===== config.mk =====
export PLATFORM = ihp-sg13g2
export DESIGN_NAME = icache_direct
export DESIGN_NICKNAME = d
export VERILOG_FILES = /design/src/rtl/icache_direct.sv
export SDC_FILE = /design/constraint.sdc
export NUM_CORES = 1
export LEC_CHECK = 0
export ABC_AREA = 1
export BUFFER_PORTS_ARGS = -buffer_cell sg13g2_buf_2
export CORE_UTILIZATION = 50
export CTS_CLUSTER_SIZE = 4
export DETAILED_ROUTE_END_ITERATION = 16
export GPL_TIMING_DRIVEN = 0
export PLACE_DENSITY = 0.8
export SYNTH_ARGS = -nofsm -noshare
export SYNTH_HDL_FRONTEND = slang
export SYNTH_SLANG_ARGS = --single-unit

===== constraint.sdc =====
create_clock -name clk -period 3.7 [get_ports clk]
set_input_delay 0.555 -clock clk [delete_from_list [all_inputs] [get_ports clk]]
set_output_delay 0.555 -clock clk [all_outputs]
set_load 0.005 [all_outputs]

===== src/rtl/icache_direct.sv =====
// icache_direct: direct-mapped, read-only instruction cache with one-word lines.
// It sits between the CPU fetch port and the SDRAM controller instruction port.
// Both sides use a level enable and a one-cycle valid pulse.
// Optional build macro ICACHE_STATS_EN adds saturating hit/miss counters.
module icache_direct #(
  parameter int LINES  = 16,
  parameter int ADDR_W = 25
) (
  input  logic              clk,
  input  logic              rst,
  input  logic [31:0]       cpu_addr,
  input  logic              cpu_enable,
  output logic              cpu_valid,
  output logic [31:0]       cpu_result,
  input  logic              flush,
  output logic [ADDR_W-1:0] mem_addr,
  output logic              mem_enable,
  input  logic              mem_valid,
  input  logic [31:0]       mem_result
`ifdef ICACHE_STATS_EN
  ,
  output logic [31:0]       stat_hits,
  output logic [31:0]       stat_misses
`endif
);

  localparam int IDX_W = $clog2(LINES);
  localparam int TAG_W = ADDR_W - IDX_W - 2;
  localparam logic [31:0] NOP = 32'h00000013;

  typedef enum logic [1:0] {
    IDLE,
    FILL,
    RESP
  } stateT;

  stateT stateQ, stateD;
  logic              cpuValidQ, cpuValidD;
  logic [31:0]       cpuResultQ, cpuResultD;
  logic              memEnableQ, memEnableD;
  logic [ADDR_W-1:0] memAddrQ, memAddrD;
  logic              flushPendingQ, flushPendingD;
  logic [LINES-1:0]  validQ, validD;

  logic [TAG_W-1:0]  tagQ  [LINES];
  logic [31:0]       dataQ [LINES];

  logic [IDX_W-1:0]  lookupIdx;
  logic [TAG_W-1:0]  lookupTag;
  logic              lookupHit;
  logic [IDX_W-1:0]  fillIdx;
  logic [TAG_W-1:0]  fillTag;
  logic              fillWrite;
  logic              hitEvent;
  logic              missEvent;

  // The offset bits and anything above the SDRAM address range never take part in a lookup.
  logic unusedAddrBits;
  assign unusedAddrBits = ^{cpu_addr[31:ADDR_W], cpu_addr[1:0]};

  // Split the fetch address; the fill line comes from the address latched at miss time.
  always_comb begin
    lookupIdx = cpu_addr[IDX_W+1:2];
    lookupTag = cpu_addr[ADDR_W-1:IDX_W+2];
    fillIdx   = memAddrQ[IDX_W+1:2];
    fillTag   = memAddrQ[ADDR_W-1:IDX_W+2];
    // A flush in the same cycle as a request forces a miss.
    lookupHit = validQ[lookupIdx] && (tagQ[lookupIdx] == lookupTag) && !flush;
  end

  // Next-state and output logic for the lookup / fill / response sequence.
  always_comb begin
    stateD        = stateQ;
    cpuValidD     = cpuValidQ;
    cpuResultD    = cpuResultQ;
    memEnableD    = memEnableQ;
    memAddrD      = memAddrQ;
    flushPendingD = flushPendingQ;
    validD        = validQ;
    fillWrite     = 1'b0;
    hitEvent      = 1'b0;
    missEvent     = 1'b0;

    if (flush) begin
      validD = '0;
    end

    case (stateQ)
      IDLE: begin
        if (cpu_enable) begin
          if (lookupHit) begin
            cpuResultD = dataQ[lookupIdx];
            cpuValidD  = 1'b1;
            stateD     = RESP;
            hitEvent   = 1'b1;
          end else begin
            memAddrD   = {cpu_addr[ADDR_W-1:2], 2'b00};
            memEnableD = 1'b1;
            stateD     = FILL;
            missEvent  = 1'b1;
          end
        end
      end
      FILL: begin
        if (flush) begin
          flushPendingD = 1'b1;
        end
        if (mem_valid) begin
          memEnableD    = 1'b0;
          cpuResultD    = mem_result;
          cpuValidD     = 1'b1;
          stateD        = RESP;
          flushPendingD = 1'b0;
          // Data fetched across a flush is handed to the CPU but never installed.
          if (!(flushPendingQ || flush)) begin
            fillWrite        = 1'b1;
            validD[fillIdx]  = 1'b1;
          end
        end
      end
      RESP: begin
        cpuValidD = 1'b0;
        stateD    = IDLE;
      end
      default: begin
        stateD        = IDLE;
        cpuValidD     = 1'b0;
        memEnableD    = 1'b0;
        flushPendingD = 1'b0;
      end
    endcase
  end

  // State and control registers with synchronous reset; reset abandons any fill.
  always_ff @(posedge clk) begin
    if (rst) begin
      stateQ        <= IDLE;
      cpuValidQ     <= 1'b0;
      cpuResultQ    <= NOP;
      memEnableQ    <= 1'b0;
      memAddrQ      <= '0;
      flushPendingQ <= 1'b0;
      validQ        <= '0;
    end else begin
      stateQ        <= stateD;
      cpuValidQ     <= cpuValidD;
      cpuResultQ    <= cpuResultD;
      memEnableQ    <= memEnableD;
      memAddrQ      <= memAddrD;
      flushPendingQ <= flushPendingD;
      validQ        <= validD;
    end
  end

  // Tag and data storage; contents are meaningless until the valid bit is set.
  always_ff @(posedge clk) begin
    if (fillWrite) begin
      tagQ[fillIdx]  <= fillTag;
      dataQ[fillIdx] <= mem_result;
    end
  end

  assign cpu_valid  = cpuValidQ;
  assign cpu_result = cpuResultQ;
  assign mem_enable = memEnableQ;
  assign mem_addr   = memAddrQ;

`ifdef ICACHE_STATS_EN
  logic [31:0] statHitsQ, statMissesQ;

  // Saturating hit/miss counters; only reset clears them, flush leaves them alone.
  always_ff @(posedge clk) begin
    if (rst) begin
      statHitsQ   <= '0;
      statMissesQ <= '0;
    end else begin
      if (hitEvent && (statHitsQ != 32'hFFFFFFFF)) begin
        statHitsQ <= statHitsQ + 32'd1;
      end
      if (missEvent && (statMissesQ != 32'hFFFFFFFF)) begin
        statMissesQ <= statMissesQ + 32'd1;
      end
    end
  end

  assign stat_hits   = statHitsQ;
  assign stat_misses = statMissesQ;
`else
  logic unusedEvents;
  assign unusedEvents = hitEvent ^ missEvent;
`endif

endmodule


==> results of run 1 <==
cell families (layout without fill, tap and decap cells):
logic type	after synthesis	after routing	share of synthesized area [%]
AO/OA/AOI/OAI	1253	1253	14.4
XOR/XNOR	6	6	0.110
buffers and inverters	713	1530	7.45
flip-flops	892	892	55.1
multiplexers	5	5	0.114
other	2	894	0.0183
AND/OR/NAND/NOR	2199	2199	22.9
layer usage:
metal	GRT usage, %	wire length [um]	part of all wire, %	vias up
Metal1	-	-	-	20000
Metal2	41.6	109000	39	21300
Metal3	27.2	112000	41	4556
Metal4	7.13	52900	19	344
Metal5	0.297	3070	1.1	-
cells in the mapped netlist:
library cell	n
nor2b_1	2
nand2_2	11
inv_2	6
nor2_1	113
nor3_1	26
nand2_1	1093
buf_16	7
nand2b_1	332
a21o_1	3
inv_1	247
dfrbpq_1	892
tielo	1
nor2b_2	8
nand3_1	496
xor2_1	1
nor2_2	41
buf_4	34
buf_8	37
nand4_1	24
a21oi_2	1
buf_1	355
nand2b_2	9
a21oi_1	232
o21ai_1	1009
a22oi_1	8
buf_2	25
mux2_1	5
tiehi	1
and2_1	2
nand3b_1	41
nor3_2	1
inv_8	2
xnor2_1	5
power by group through the flow:
stage	sequential (mW)	combinational [mW]	clock (mW)
after floorplan	14.3	1.26	0
after global placement	14.4	1.86	0
after detailed placement	14.4	2.05	0
after CTS	14.3	2.09	14.6
after global routing	14.4	2.34	15.0
final	14.3	2.20	14.7
cell type report:
cell class | instances | share of cell area, %
inverter | 255 | 1.39
sequential | 892 | 42.7
multi-input combinational | 3463 | 29.0
clock buffer | 273 | 12.1
timing repair buffer | 544 | 4.09
buffer | 458 | 4.38
tie | 894 | 6.34
worst register-to-register path, delay by kind of cell, from the launching register on:
| kind | cells | stage delay, ns |
|---|---|---|
| AND/OR/NAND/NOR | 9 | 0.97 |
| buffers and inverters | 7 | 1.08 |
| AO/OA/AOI/OAI | 2 | 0.33 |
| flip-flops | 1 | 0.17 |
flip-flops by register name, indices dropped and copies added (netlist names):
| signal | count |
|---|---|
| cpu_result | 32 |
| cpu_valid | 1 |
| dataQ | 512 |
| flushPendingQ | 1 |
| mem_addr | 23 |
| mem_enable | 1 |
| stateQ | 2 |
| tagQ | 304 |
| validQ | 16 |
per-stage QoR:
stage / area (um2) / worst slack (ns) / utilization (%)
floorplan: 85800 / 1.53 / -
global placement: 86800 / 0.511 / 55.0
detailed placement: 89900 / -1.11 / 56.9
CTS: 102000 / 0.00979 / 64.8
global route: 102000 / 0.00107 / 64.8
finish: 102000 / 0.0244 / 64.8
path summary, 6_finish.rpt:
kind / slack [ns] / from / cells past startpoint / to
setup / recovery: 0.02 / cpu_addr[4] / 22 / mem_addr[9]
hold reg to reg: 0.28 / dataQ[12][16] / 2 / dataQ[12][16]
setup reg to reg: 1.01 / tagQ[7][6] / 18 / mem_addr[9]
hold / removal: 0.28 / dataQ[12][16] / 2 / dataQ[12][16]
timing repair:
| action | CTS | global route |
|---|---|---|
| pin swaps | 1 | 2 |
| gates resized for setup | 11 | 8 |
| setup endpoints to repair | 43 | 26 |
| setup buffers | 0 | 2 |
| hold endpoints to repair | 0 | 0 |
==> metrics.csv, run 1 <==
metric,value,unit
syn avg cell area,15.6,um2
Slew Limit Fails,0,
crit-path cells,"buf_8, buf_16, buf_1, buf_4, buf_1, nand2_1, nand3_1, nand3_1, nand3_1, a21oi_1, nor2_1, nand2_1, nor2_2, nand3_1, buf_4, nand3_1, buf_2, buf_8, buf_1, buf_4, buf_1, a21oi_1",
# Taps,0,
"Data arrival, critical path",3.96,ns
logic gate share of total power,7.0,%
worst min path class,register to register,
CTS sink count,892,
Core Region,158000,um2
die height,433,um
drt via density,6.83,
CP peak stage delay,0.35,ns
Routed WL per cell,40.9,um
Final min period,3.68,ns
nets,6849,
sequential share of the synthesized area,55.1,%
worst-path fanout max,8,
Inst Count DP,6504,
max-fanout violation count,1,
# DRC,0,
CP Buf/Inv Count,11,
clk root buf,buf_16,
first-pass GRT wire length,380000,um
pwr dens,306,nW/um2
WS Path Type,primary input to register,
leakage,4260,nW
largest cells by area after synthesis,"dfrbpq_1, o21ai_1, nand2_1",
area of the multi-input gates,29700,um2
RSZ-0062 raised after global routing,false,
startpoint types,primary input,
total CTS buffers,272,
P_sw,5.80,mW
distinct cell type count after synthesis,33,
filler instances,7379,
register area,43700,um2
Final Skew,0.00881,ns
Clock Path Buffers,4,
final hold vios,0,
CTS H-tree lvls,5,
GPL Wtd Cong,0.538,
final wirelength,277000,um
num rows,105,
Worst setup EP type,register,
Crit path max-delay family,buffers and inverters,
Total Die Area,188000,um2
worst vdd ir,0.0134,V
drt initial violations,5700,
IO buf count,112,
share of layout cells above drive strength 1,8.66,%
area grow syn2layout,29.1,%
via count,46300,
Power Total,31.3,mW
io pins,128,
internal power,25.5,mW
largest net degree at the start of global routing,17,
Mapped Cells,5070,
Seq cells post-synth,892,
DP Wirelength,212000,um
Worst slew margin,79.3,%
Final setup viols,0,
most frequent cells in the layout,"nand2_1, o21ai_1, dfrbpq_1, tiehi, buf_1",
initial antenna violation count,0,
Layout Cells excl Fill,6779,
"commonest non-fill, non-tap cell in the layout",nand2_1,
hold slack final,0.283,ns
Initial Util,50.2,%
hold buffer count at CTS,0,
Final period util,99.3,%
Fmax,272,MHz
CP dominant cell by count,nand3_1,
mapped cell area,79300,um2
clock power share,47.1,%
clock latency on the worst-skew pair,0.43,ns
first drt pass iteration count,5,
Synth top area share,55.1,%
GR Util All Layers,18.5,%
"Slowest-stage cell, CP",buf_1,
TritonCTS clock tree,built,
Worst-path clk slew,0.02,ns
setup_tns,0,ns
Max-Cap Viols,0,
Detail Route Antenna Nets,0,
GR Overflow Total,0,
Sequential Power Share,45.8,%
sw frac,18.5,%
post-synth top area cell,dfrbpq_1,
status,"finished, violations left",
worst-margin pin slew,0.518,ns
violated checks,fanout limit,
Critical Path RT,3.99,ns
Antenna Cells,0,
vias in the first global route,42000,
Ys Warns,1,
die width,433,um
(Power assumes the default switching activity.)
==> run 2: changes to the inputs <==
Settings changed: CORE_UTILIZATION 50 to 60, PLACE_DENSITY 0.8 to 0.92.
==> metrics.csv, run 2 (synthesis gave the netlist of run 1 again) <==
metric,value,unit,change
initial antenna violation count,0,,unchanged
fin worst setup slack,-0.212,ns,-0.236 ns
# DRC,0,,unchanged
Clock Path Buffers,4,,unchanged
Fmax,256,MHz,-6.0%
"setup slack, reg-to-reg",0.94,ns,-0.07 ns
WL Metal4,99200,um,+87%
Final setup viols,9,,+9
wire length on Metal2,114000,um,+4.6%
"Data arrival, critical path",4.20,ns,+0.24 ns
Routed WL per cell,50.1,um,+22%
CTS H-tree lvls,5,,unchanged
hold buffer count at CTS,0,,unchanged
Final Skew,0.0139,ns,+0.00507 ns
Top reg by flops,dataQ,,
Crit path max-delay family,buffers and inverters,,
Final min period,3.91,ns,+0.236 ns
Critical Path RT,3.99,ns,about the same
io pins,128,,unchanged
drt via density,8.10,,+19%
via count,54900,,+19%
setup_tns,-0.578,ns,-0.578 ns
leakage,2780,nW,-35%
status,"finished, violations left",,
RR Startpoint,tagQ[3][13],,
clock latency on the worst-skew pair,0.44,ns,about the same
share of layout cells above drive strength 1,8.70,%,+0.044 points
DP Wirelength,208000,um,-2.2%
violated checks,"fanout limit, setup timing",,
max-fanout violation count,1,,unchanged
num rows,95,,-9.5%
Core Region,130000,um2,-17%
GR Overflow Total,0,,unchanged
worst-path fanout max,8,,unchanged
most frequent cells in the layout,"nand2_1, o21ai_1, dfrbpq_1, tiehi, buf_1",,
Largest register FFs,512,,unchanged
final hold vios,0,,unchanged
WS Path Type,primary input to register,,
Total Die Area,159000,um2,-15%
Power Total,32.0,mW,+2.4%
die width,399,um,-8.0%
CTS sink count,892,,unchanged
pre-CTS worst setup slack,-0.976,ns,+0.135 ns
hold-critical path depth,2,,unchanged
"Slowest-stage cell, CP",buf_1,,
worst-margin pin slew,0.515,ns,-0.00325 ns
worst min path class,register to register,,
total CTS buffers,272,,unchanged
Final period util,106,%,+6.4 points
GR Util All Layers,26.1,%,+7.5 points
final wirelength,340000,um,+22%
pwr dens,313,nW/um2,+2.4%
largest net degree at the start of global routing,17,,unchanged
area grow syn2layout,29.1,%,about the same
vias in the first global route,48600,,+16%
startpoint types,primary input,,
CP peak stage delay,0.38,ns,+0.03 ns
# Taps,0,,unchanged
Max-Cap Viols,0,,unchanged
TritonCTS clock tree,built,,
Worst setup EP type,register,,
min-delay src,tagQ[13][2],,
drt initial violations,11100,,+94%
worst r2r dst,mem_addr[20],,
Detail Route Antenna Nets,0,,unchanged
CP Buf/Inv Count,13,,+2
cells on worst reg2reg path,18,,unchanged
Slew Limit Fails,0,,unchanged
GPL Wtd Cong,0.547,,+1.7%
Worst-path clk slew,0.02,ns,about the same
nets,6849,,unchanged
worst vdd ir,0.00728,V,-46%
CP dominant cell by count,buf_1,,
clk root buf,buf_16,,
first-pass GRT wire length,453000,um,+19%
crit-path cells,"buf_2, inv_2, buf_8, buf_1, buf_8, buf_4, buf_1, buf_2, buf_1, buf_2, buf_2, buf_1, buf_1, nand3_1, nand3_1, nand3_1, a22oi_1, nand4_1, nand3_1",,
first drt pass iteration count,9,,+4
RSZ-0062 raised after global routing,false,,
IO buf count,112,,unchanged
Metal3 WL,115000,um,+1.9%
die height,399,um,-8.0%
Initial Util,60.8,%,+11 points
"commonest non-fill, non-tap cell in the layout",nand2_1,,
Antenna Cells,0,,unchanged
Worst slew margin,79.5,%,+0.13 points
hold path endpoint,tagQ[13][2],,
==> run 2: cell count changes in the layout (fill, tap and decap cells not counted) <==
cell and change:
buf_2 +4, buf_1 -4, a21oi_1 +1, a21oi_2 -1
==> run 2: per-layer routing <==
layer | GRT usage (%) | vias to the layer above | part of all wire (%)
Metal1 | - | 20000 | -
Metal2 | 55.3 | 24300 | 34
Metal5 | 0.477 | - | 3.5
Metal4 | 18.4 | 1790 | 29
Metal3 | 33.9 | 8840 | 34
==> run 2: final cells by class <==
class / instances / area [um2]
Buffer: 458 / 4490
Clock buffer: 273 / 12400
Fill cell: 4026 / 28100
Inverter: 255 / 1420
Multi-Input combinational cell: 3463 / 29700
Sequential cell: 892 / 43700
Tie cell: 894 / 6490
Timing Repair Buffer: 544 / 4200
==> run 2: how the worst max path moves through the flow <==
stage / from / end / slack, ns / cells after the start
after floorplan: cpu_addr[4] / cpu_result[1] / 1.53 / 21
after global placement: cpu_addr[3] / cpu_result[0] / 0.65 / 11
after detailed placement: cpu_addr[4] / cpu_result[0] / -0.98 / 20
after CTS: cpu_addr[3] / cpu_result[4] / 0.004 / 16
after global routing: cpu_addr[2] / cpu_result[0] / 0.02 / 19
final: cpu_addr[2] / cpu_result[0] / -0.21 / 19
==> run 2: worst register-to-register path, delay by kind of cell, from the launching register on <==
kind | cells | stage delay, ns
simple gates | 10 | 1.14
flops | 1 | 0.18
compound gates | 1 | 0.17
xor+xnor | 1 | 0.11
buf+inv | 6 | 1.03
==> run 2: per-stage QoR <==
stage,util (%),hold WS [ns],area (um2),cells
after floorplan,-,0.266,85800,5962
after global placement,66.5,0.274,86800,6074
after detailed placement,68.9,0.279,89900,6504
after CTS,78.5,0.288,102000,6779
after global routing,78.5,0.298,102000,6779
final,78.5,0.286,102000,6779
==> run 2: report_power, final <==
part	internal (mW)	switching (mW)
logic	0.730	1.76
clock network	10.7	4.44
registers	14.1	0.346
==> run 2: repair_timing <==
| item | CTS | global route |
|---|---|---|
| pin swaps | 0 | 1 |
| setup buffers | 2 | 0 |
| endpoints found under the setup margin | 53 | 40 |
| resized for setup | 11 | 11 |
